===== src/rtl/bias_seq_ctrl_layer9_if.sv =====
// Bias sequencer bus: layer-controller start/status, bias mux select/data, adder-tree handshake.
// master = sequencer side, slave = environment (controller, bias mux, adder tree).
interface bias_seq_ctrl_layer9_if #(
  parameter int unsigned W = 288
);
  logic         start;
  logic [W-1:0] bias_in;
  logic [2:0]   z;
  logic [2:0]   u;
  logic [W-1:0] bias_q;
  logic         bias_valid;
  logic         bias_ready;
  logic         busy;
  logic         done;

  modport master (
    input  start, bias_in, bias_ready,
    output z, u, bias_q, bias_valid, busy, done
  );

  modport slave (
    output start, bias_in, bias_ready,
    input  z, u, bias_q, bias_valid, busy, done
  );
endinterface


===== src/rtl/bias_seq_ctrl_layer9.sv =====
// Layer-9 bias sequencer: sweeps (u,z) over the bias mux, captures each word and offers it
// to the adder tree. Define BIAS_SEQ_PIPE_EN to add a second settle cycle before capture.
module bias_seq_ctrl_layer9 #(
  parameter int unsigned N_adder_tree = 16,
  parameter int unsigned N_ROWS       = 8,
  parameter int unsigned N_BANKS      = 6
) (
  input logic                    clk,
  input logic                    rst_n,
  bias_seq_ctrl_layer9_if.master bus_io
);
  localparam int unsigned W     = N_adder_tree * 18;
  localparam logic [2:0]  LastZ = 3'(N_ROWS - 1);
  localparam logic [2:0]  LastU = 3'(N_BANKS - 1);

  typedef enum logic [2:0] {
    StIdle,
    StSettle,
    StSettle2,
    StCapture,
    StHold,
    StDone
  } state_e;

  state_e       state_q;
  logic [2:0]   z_q;
  logic [2:0]   u_q;
  logic [W-1:0] bias_q_q;
  logic         valid_q;
  logic         busy_q;
  logic         done_q;

  always_ff @(posedge clk) begin
    if (!rst_n) begin
      state_q  <= StIdle;
      z_q      <= 3'd0;
      u_q      <= 3'd0;
      bias_q_q <= '0;
      valid_q  <= 1'b0;
      busy_q   <= 1'b0;
      done_q   <= 1'b0;
    end else begin
      done_q <= 1'b0;
      unique case (state_q)
        StIdle: begin
          if (bus_io.start) begin
            state_q <= StSettle;
            z_q     <= 3'd0;
            u_q     <= 3'd0;
            busy_q  <= 1'b1;
          end
        end
        StSettle: begin
`ifdef BIAS_SEQ_PIPE_EN
          state_q <= StSettle2;
`else
          state_q <= StCapture;
`endif
        end
        StSettle2: begin
          state_q <= StCapture;
        end
        StCapture: begin
          bias_q_q <= bus_io.bias_in;
          valid_q  <= 1'b1;
          state_q  <= StHold;
        end
        StHold: begin
          if (valid_q && bus_io.bias_ready) begin
            valid_q <= 1'b0;
            if (z_q == LastZ && u_q == LastU) begin
              state_q <= StDone;
              done_q  <= 1'b1;
            end else begin
              // Row wrap moves to row 0 of the next bank.
              if (z_q == LastZ) begin
                z_q <= 3'd0;
                u_q <= u_q + 3'd1;
              end else begin
                z_q <= z_q + 3'd1;
              end
              state_q <= StSettle;
            end
          end
        end
        StDone: begin
          z_q     <= 3'd0;
          u_q     <= 3'd0;
          busy_q  <= 1'b0;
          state_q <= StIdle;
        end
        default: begin
          state_q <= StIdle;
          valid_q <= 1'b0;
          busy_q  <= 1'b0;
        end
      endcase
    end
  end

  assign bus_io.z          = z_q;
  assign bus_io.u          = u_q;
  assign bus_io.bias_q     = bias_q_q;
  assign bus_io.bias_valid = valid_q;
  assign bus_io.busy       = busy_q;
  assign bus_io.done       = done_q;

endmodule


===== src/flat_wrapper.sv =====
// flat-port wrapper written by rule: the top's interface ports become plain ports
module bias_seq_ctrl_layer9_flat 
#(
  parameter int unsigned N_adder_tree = 16,
  parameter int unsigned N_ROWS       = 8,
  parameter int unsigned N_BANKS      = 6
)
  (clk, rst_n, bus_io_start, bus_io_bias_in, bus_io_bias_ready, bus_io_z, bus_io_u, bus_io_bias_q, bus_io_bias_valid, bus_io_busy, bus_io_done);
  bias_seq_ctrl_layer9_if #(.W(((16) * 18))) bus_io_i ();
  input logic clk;
  input logic rst_n;
  input wire logic [$bits(bus_io_i.start)-1:0] bus_io_start;
  input wire logic [$bits(bus_io_i.bias_in)-1:0] bus_io_bias_in;
  input wire logic [$bits(bus_io_i.bias_ready)-1:0] bus_io_bias_ready;
  output wire logic [$bits(bus_io_i.z)-1:0] bus_io_z;
  output wire logic [$bits(bus_io_i.u)-1:0] bus_io_u;
  output wire logic [$bits(bus_io_i.bias_q)-1:0] bus_io_bias_q;
  output wire logic [$bits(bus_io_i.bias_valid)-1:0] bus_io_bias_valid;
  output wire logic [$bits(bus_io_i.busy)-1:0] bus_io_busy;
  output wire logic [$bits(bus_io_i.done)-1:0] bus_io_done;
  assign bus_io_i.start = bus_io_start;
  assign bus_io_i.bias_in = bus_io_bias_in;
  assign bus_io_i.bias_ready = bus_io_bias_ready;
  assign bus_io_z = bus_io_i.z;
  assign bus_io_u = bus_io_i.u;
  assign bus_io_bias_q = bus_io_i.bias_q;
  assign bus_io_bias_valid = bus_io_i.bias_valid;
  assign bus_io_busy = bus_io_i.busy;
  assign bus_io_done = bus_io_i.done;
  bias_seq_ctrl_layer9 #(.N_adder_tree(N_adder_tree), .N_ROWS(N_ROWS), .N_BANKS(N_BANKS)) u_core (.clk(clk), .rst_n(rst_n), .bus_io(bus_io_i));
endmodule

===== config.mk =====
export PLATFORM = asap7
export DESIGN_NAME = bias_seq_ctrl_layer9_flat
export DESIGN_NICKNAME = d
export VERILOG_FILES = /design/src/rtl/bias_seq_ctrl_layer9_if.sv /design/src/rtl/bias_seq_ctrl_layer9.sv /design/src/flat_wrapper.sv
export SDC_FILE = /design/constraint.sdc
export NUM_CORES = 1
export LEC_CHECK = 0
export ABC_AREA = 1
export BUFFER_PORTS_ARGS = -buffer_cell BUFx2_ASAP7_75t_R
export CAP_MARGIN = 20
export CORE_MARGIN = 1
export CORE_UTILIZATION = 54
export CORNER = BC
export CTS_BUF_LIST = BUFx4_ASAP7_75t_R BUFx8_ASAP7_75t_R
export DETAILED_ROUTE_END_ITERATION = 16
export PLACE_DENSITY = 0.93
export SYNTH_ARGS = -nofsm -noshare
export SYNTH_HDL_FRONTEND = slang
export SYNTH_SLANG_ARGS = --single-unit

===== constraint.sdc =====
# times in ps, capacitances in fF
create_clock -name clk -period 290 [get_ports clk]
set_input_delay 29 -clock clk [delete_from_list [all_inputs] [get_ports clk]]
set_output_delay 29 -clock clk [all_outputs]
set_load 5 [all_outputs]

### Word level (Yosys, flattened, before mapping)

Index checks and enable logic that the tools add are counted.

* register bits: 300
* output and inout bits: 297
* logic and storage cells: 53

* bitwise gates (word level): 2
* reductions and logical operators: 13
* mux-type cells: 18
* add/subtract/negate cells: 2
* equality and inequality tests: 11

Operator list (number)
* two-way mux 3 bit: 10
* case mux 3 bit (3 select lines): 2
* == test 3 bit (second input constant): 4
* case mux 3 bit (4 select lines): 1
* OR reduction 4 bit: 2
* adder 3 x 1 -> 3 bit (second input constant): 2
* == test 3 x 2 -> 1 bit (second input constant): 2
* AND reduction 2 bit: 3
* AND reduction 5 bit: 1
* inequality test 2 x 1 -> 1 bit (second input constant): 2
* inequality test 2 bit (second input constant): 2
* AND reduction 4 bit: 1
* == test 3 x 1 -> 1 bit (second input constant): 1
* logical NOT 3 bit: 1
* two-way mux 1 bit: 3
* case mux 1 bit (3 select lines): 1
* AND reduction 3 bit: 1
* nonzero test 3 bit: 1
* logical AND 1 bit: 2
* NOT 1 bit: 2
* case mux 1 bit (2 select lines): 1
* OR reduction 2 bit: 1

### Depth between registers and ports, before layout

Gate-level depths: netlist of the first run.

* depth after elaboration: 5
* mapped depth: 8

### Least setup slack after synthesis of the first run

OpenSTA, ideal clock, no wires.

* path kind: flip-flop to flip-flop
* from: register u_core.state_q[0]
* to: register u_core.z_q[2] (netlist: u_core.bus_io.z[2])
* slack: 105.5 ps
* data required time: 276.6 ps
* cell stages (with the launch flop): 9
* setup time: 13.4 ps
* arrival: 171.2 ps
* path buffers: 0
* clock period less this slack: 184.5 ps
* path through: DFFHQNx1 > NAND2x2 > NOR2x2 > NAND2x2 > NAND2x2 > INVx3 > NAND2x2 > OR2x2 > AOI21x1

* cells in the longest elaborated chain, start to end: 3
* elaborated cells on any way between the ends: 9
* those cells by class: eq/ne (5); mux (1); reduce/logical (3)

Ends and longest elaborated chain
* from (decl): line bias_seq_ctrl_layer9.sv:25 `state_e state_q;`
* from (signal assigned): line bias_seq_ctrl_layer9.sv:35 `state_q <= StIdle;`
* from (signal assigned): line bias_seq_ctrl_layer9.sv:47 `state_q <= StSettle;`
* from (signal assigned): line bias_seq_ctrl_layer9.sv:57 `state_q <= StCapture;`
* == test 3 bit / logical NOT 3 bit (equally long branches): line bias_seq_ctrl_layer9.sv:44 `unique case (state_q)`
* inequality test 2 bit (no source line), or another cell as far along
* AND reduction 4 bit (no source line)
* to (signal assigned): line bias_seq_ctrl_layer9.sv:80 `z_q <= z_q + 3'd1;`
* to (decl): line bias_seq_ctrl_layer9.sv:26 `logic [2:0] z_q;`

Several ways; a longest one is shown, not always the timed one.
A chain may end at the register's enable or synchronous reset.

### Worst setup path after layout of the first run

* from: register u_core.state_q[2]
* to: register u_core.bias_q_q[197] (netlist: u_core.bus_io.bias_q[197])

* cells in the longest elaborated chain, start to end: 1

Ends and longest elaborated chain
* == test 3 x 2 -> 1 bit: line bias_seq_ctrl_layer9.sv:44
* to (signal assigned): line bias_seq_ctrl_layer9.sv:64 `bias_q_q <= bus_io.bias_in;`
* to (decl): line bias_seq_ctrl_layer9.sv:28 `logic [W-1:0] bias_q_q;`

No other way between the ends.

==> results of run 1 <==
[critical path, delay by kind of cell (launching register included)]
family | cells | cell delay [ps]
buffers and inverters | 2 | 41
AND/OR/NAND/NOR | 2 | 46
AO/OA/AOI/OAI | 2 | 56
flip-flops | 1 | 55
[state kept, by name, summed over array words and instances, names as in the netlist]
name and count:
u_core.state_q 3, u_core.bus_io.done 1, u_core.bus_io.u 3, u_core.bus_io.bias_q 288, u_core.bus_io.busy 1, u_core.bus_io.z 3, u_core.bus_io.bias_valid 1
[path summary, 6_finish.rpt]
kind / endpoint / slack (ps) / cells after the start
worst min register to register: u_core.bus_io.bias_valid / 49 / 2
worst min-delay path: u_core.bus_io.done / 4 / 4
worst max register to register: u_core.bus_io.bias_q[197] / 10 / 6
worst max-delay path: u_core.bus_io.bias_q[197] / 10 / 6
[cell type report]
type	instances	area, um2	area share
Clock buffer	57	8.30	0.0289
Tap cell	132	3.85	0.0134
Sequential cell	300	87.5	0.304
Timing Repair Buffer	1476	109	0.378
Inverter	306	13.5	0.0470
Multi-Input combinational cell	642	65.6	0.228
Clock inverter	2	0.146	0.000507
[report_power, final]
part | internal [mW] | total (mW) | switching (mW) | leakage [nW]
Combinational | 0.774 | 1.60 | 0.827 | 144
Sequential | 1.83 | 1.91 | 0.0742 | 49.2
Clock | 0.716 | 1.32 | 0.605 | 7.02
[stage by stage]
stage,hold slack [ps],cells
global route,1.85,2915
finish,4.48,2915
global placement,45.4,1987
CTS,-27.4,2457
detailed placement,45.8,1987
floorplan,33.8,1345
[cell usage in the layout (no fill, tap or decap), types with 7 or more instances in the layout]
master	synthesis	routed
AOI21x1	7	7
OA21x2	580	580
BUFx8	0	34
INVx1	302	302
OAI21x1	8	8
BUFx2	72	1456
BUFx4	0	24
NOR2x1	16	15
BUFx6f	1	11
DFFHQNx1	300	300
BUFx3	22	8
NAND2x1	13	13
[routing by layer]
layer  vias to the layer above  routed length, um
M3                        3176               4310
M7                           -                 26
M1                        7095                  -
M4                         796               1660
M6                          16                 26
M5                          45                807
M2                       10600               2120
[cells by family (layout without fill, tap and decap cells)]
kind of cell           after synthesis  after routing  synth area share
DFF                                300            300             0.503
buffers and inverters              403           1841             0.121
AOI/OAI and AO/OA                  600            600             0.353
and+or+nand+nor                     42             42            0.0235
[synthesized netlist by cell type]
library cell / instances / share of area
OA21x2: 580 / 0.34
INVx1: 302 / 0.076
DFFHQNx1: 300 / 0.50
BUFx2: 72 / 0.030
BUFx3: 22 / 0.011
NOR2x1: 16 / 0.0080
NAND2x1: 13 / 0.0065
OAI21x1: 8 / 0.0054
AOI21x1: 7 / 0.0047
AO21x1: 4 / 0.0020
NAND2x2: 4 / 0.0034
INVx2: 3 / 0.0010
AND3x1: 2 / 0.0010
BUFx4f: 2 / 0.0013
AND2x2: 1 / 0.00050
AND4x1: 1 / 0.00059
AND5x1: 1 / 0.00067
AOI211x1: 1 / 0.0010
BUFx6f: 1 / 0.00084
INVx3: 1 / 0.00042
NAND3x1: 1 / 0.00092
NOR2x2: 1 / 0.00084
OR2x2: 1 / 0.00050
OR4x1: 1 / 0.00059
==> impl_metrics.yaml, run 1 <==
finish:
  design_area_um2: 287
  syn_to_final_growth_pct: 65.1
  fillers: 707
  nets: 3053
  drive_above_1_share: 0.764
  num_antenna_cells: 0
  fin_util: 0.902
worst_setup_path:
  critPathLaunch: "u_core.state_q[2]"
  slowest_delay_ps: 55
  cp_cell_sequence: "NAND2x1 -> NOR2x2 -> BUFx6f -> OA21x2 -> OA21x2 -> BUFx2"
  critPathMostFrequentCell: "OA21x2"
  cp_max_fo: 96
  path_class: "flop to flop"
  reg2reg_from: "u_core.state_q[2]"
  critPathLaunchType: "flop"
  required_ps: 352
  crit_arrival_ps: 342
  cp_slowest_cell: "DFFHQNx1"
  end_kind: "flop"
sta:
  fmax_ghz: 3.57
  min_period_ps: 280
  maxSlewViolCount: 0
  setup_viol: 0
  finalHoldViolCount: 0
  fin_crit_sh: 0.965
  fin_worst_skew_ps: 6.07
  fin_setup_tns_ps: 0
  slew_headroom: 0.270
  worst_slew_pin_slew_ps: 233
  grt_setup_unrepaired: "false"
  worst_slack_ps: 10.2
clock_network:
  tritoncts: "built"
  clkSlewWorstSetupHoldPaths_ps: 13
  h-tree-depth: 2
  cts_root_buffer: "BUFx4"
  postCtsHoldBufs: 411
  cts.path.max_buffers: 3
  postCtsSetupBuffers: 0
  clk_latency_ps: 71
  clock_sinks: 300
  cts-resized-gates: 0
  cts_made_buffers: 35
die:
  die_y_um: 20.0
  die_w_um: 20.0
  start_util: 0.546
  rows: 66
  ios: 589
  core_area_um2: 319
  die_area_um2: 398
flow_run:
  cap_viol_max_count: 0
pwr:
  p_leak_nw: 201
  ir_drop_v: 0.00649
  power_density_nw_per_um2: 16800
  finalPower_mw: 4.83
placed_design:
  hpwl_um: 3610
  place_ws_ps: 64.1
  placed_cell_area_um2: 216
  gp_congestion: 0.601
  place.port_buffers: 588
global_route:
  grt_start_max_net_pins: 97
  grt-ovfl-total: 0
  grt_pass1_wl_um: 9890
  busiest_layer: "M3"
  grt_pass1_vias: 16700
  globalRoutem4Util: 0.116
  grt_use_m3: 0.412
  grt_usage: 0.198
  use_m2: 0.344
hold_path:
  hold_start: "bus_io_bias_ready"
  hp-class: "input pin to flop"
route:
  wl_per_cell_um: 3.07
  wirelength_um: 8940
  vias: 21700
  drt_iter0_drc: 433
  antenna_violating_nets_post_route: 0
  dr.pass1.iters: 4
  drc: 0
  viasPerCell: 7.45
synth:
  yosysUniqueCellTypes: 24
  synth_area_per_cell_um2: 0.129
  netlist_area_um2: 174
  syn_inst: 1345
  synth_nets: 1637
  synth_seq_area_share: 0.503
  synth_warnings: 1
  synth_seq_cells: 300
outcome:
  status: "complete, no violations"
(Power assumes the default switching activity.)
==> inputs of run 2 (changes only) <==
--- a/config.mk
+++ b/config.mk
@@ -13,7 +13,7 @@
 export CORNER = BC
 export CTS_BUF_LIST = BUFx4_ASAP7_75t_R BUFx8_ASAP7_75t_R
 export DETAILED_ROUTE_END_ITERATION = 16
-export PLACE_DENSITY = 0.93
+export PLACE_DENSITY = 0.88
 export SYNTH_ARGS = -nofsm -noshare
 export SYNTH_HDL_FRONTEND = slang
 export SYNTH_SLANG_ARGS = --single-unit
==> run 2 against run 1 <==
Clock-buffer cell count shrank 1. Sequential share of layout area shrank 0.069 points. Routed wire length shrank 2.9%. Total power is 0.52% higher. Cell count hardly changed. Hold slack gained 2.6 ps. Global-route usage decreased by 1.4 points. Non-clock buffer count rose by 2. Utilization up 0.21 points. Cell area rose by 0.23%. Critical path type unchanged. Critical endpoint is now u_core.bus_io.bias_q[126].
==> impl_metrics.yaml, run 2 (synthesized netlist as in run 1, its figures left out) <==
sta:
  finalHoldViolCount: 0
  maxSlewViolCount: 0
  setup_viol: 0
  fin_worst_skew_ps: 4.46
  min_period_ps: 284
  slew_headroom: 0.299
  fmax_ghz: 3.53
  fin_crit_sh: 0.978
  fin_setup_tns_ps: 0
  hold_ws_ps: 7.13
  grt_setup_unrepaired: "false"
  worst_slew_pin_slew_ps: 224
finish:
  mostFrequentLayoutCells: "1457 x BUFx2, 580 x OA21x2, 302 x INVx1"
  final_common_cell: "BUFx2"
  drive_above_1_share: 0.764
  largest_register_ffs: 288
  fin_cells: 2917
  design_area_um2: 288
  nets: 3055
  num_antenna_cells: 0
  syn_to_final_growth_pct: 65.5
pwr:
  finalPower_mw: 4.85
  ir_drop_v: 0.00582
  power_density_nw_per_um2: 16800
  p_leak_nw: 202
die:
  rows: 66
  ios: 589
  die_y_um: 20.0
  core_area_um2: 319
  die_w_um: 20.0
  start_util: 0.546
  die_area_um2: 398
clock_network:
  cts_made_buffers: 35
  clock_sinks: 300
  tritoncts: "built"
  cts_root_buffer: "BUFx4"
  postCtsHoldBufs: 411
  clkSlewWorstSetupHoldPaths_ps: 15
  clk_latency_ps: 70
  cts.path.max_buffers: 3
  postCtsSetupBuffers: 0
  h-tree-depth: 2
  cts-resized-gates: 0
flow_run:
  cap_viol_max_count: 0
placed_design:
  hpwl_um: 3570
  gp_congestion: 0.605
  placed_cell_area_um2: 216
  place.port_buffers: 588
  place_inst: 1988
global_route:
  grt_usage: 0.184
  grt_start_max_net_pins: 81
  grt_pass1_wl_um: 9280
  grt_pass1_vias: 16400
  grt-ovfl-total: 0
worst_setup_path:
  path_class: "flop to flop"
  cp_max_fo: 56
  end_kind: "flop"
  critPathLaunchType: "flop"
  required_ps: 351
  crit_arrival_ps: 345
route:
  wl_per_cell_um: 2.98
  wl_m2_um: 2080
  drc: 0
  wl_m4_um: 1500
  dr.pass1.iters: 6
  vias: 21700
  wirelength_um: 8680
  antenna_violating_nets_post_route: 0
  wl_m3_um: 4130
  drt_iter0_drc: 471
  viasPerCell: 7.43
hold_path:
  hp-class: "input pin to flop"
outcome:
  status: "complete, no violations"
## run 2: cell count changes in the layout (fill, tap and decap cells not counted)
| cell | change |
|---|---|
| BUFx3 | +3 |
| BUFx8 | +5 |
| BUFx2 | +1 |
| BUFx4 | -6 |
| BUFx6f | -3 |
| BUFx24 | +1 |
| INVx2 | +2 |
| INVx3 | -2 |
| INVx4 | +1 |
## run 2: critical path, cell delays in order, from the launching register on
cell      delay [ps]
DFFHQNx1          56
INVx2             13
NAND2x1           15
NOR2x2            24
INVx5             36
BUFx24            34
OA21x2            32
BUFx2             15
## run 2: final timing paths
kind	from	endpoint	slack (ps)	cells past startpoint
max	u_core.state_q[0]	u_core.bus_io.bias_q[126]	6	7
max reg2reg	u_core.state_q[0]	u_core.bus_io.bias_q[126]	6	7
min	bus_io_bias_in[214]	u_core.bus_io.bias_q[214]	7	5
min reg2reg	u_core.bus_io.busy	u_core.bus_io.busy	49	2
## run 2: power by group
group	internal, mW	switching, mW
clock network	0.745	0.611
logic	0.774	0.819
registers	1.83	0.0711
## run 2: metal layers
metal / up-vias / GRT usage / part of all wire
M1: 7099 / - / -
M2: 10700 / 0.338 / 0.24
M3: 3054 / 0.387 / 0.48
M4: 803 / 0.0931 / 0.17
M5: 24 / 0.0827 / 0.11
M6: 18 / 0 / 0.0012
M7: - / 0 / 0.0048
## run 2: layout make-up
| cell class | count | area (um2) |
|---|---|---|
| Tap cell | 132 | 3.85 |
| Clock buffer | 56 | 8.56 |
| Inverter | 306 | 13.5 |
| Clock inverter | 3 | 0.204 |
| Sequential cell | 300 | 87.5 |
| Fill cell | 759 | 30.4 |
| Multi-Input combinational cell | 642 | 65.6 |
| Timing Repair Buffer | 1478 | 109 |
## run 2: stage by stage
stage,setup slack (ps),util
after global placement,68.9,0.678
after detailed placement,65.5,0.678
after CTS,56.0,0.799
final,6.37,0.905
after global routing,29.7,0.905
after floorplan,105,-
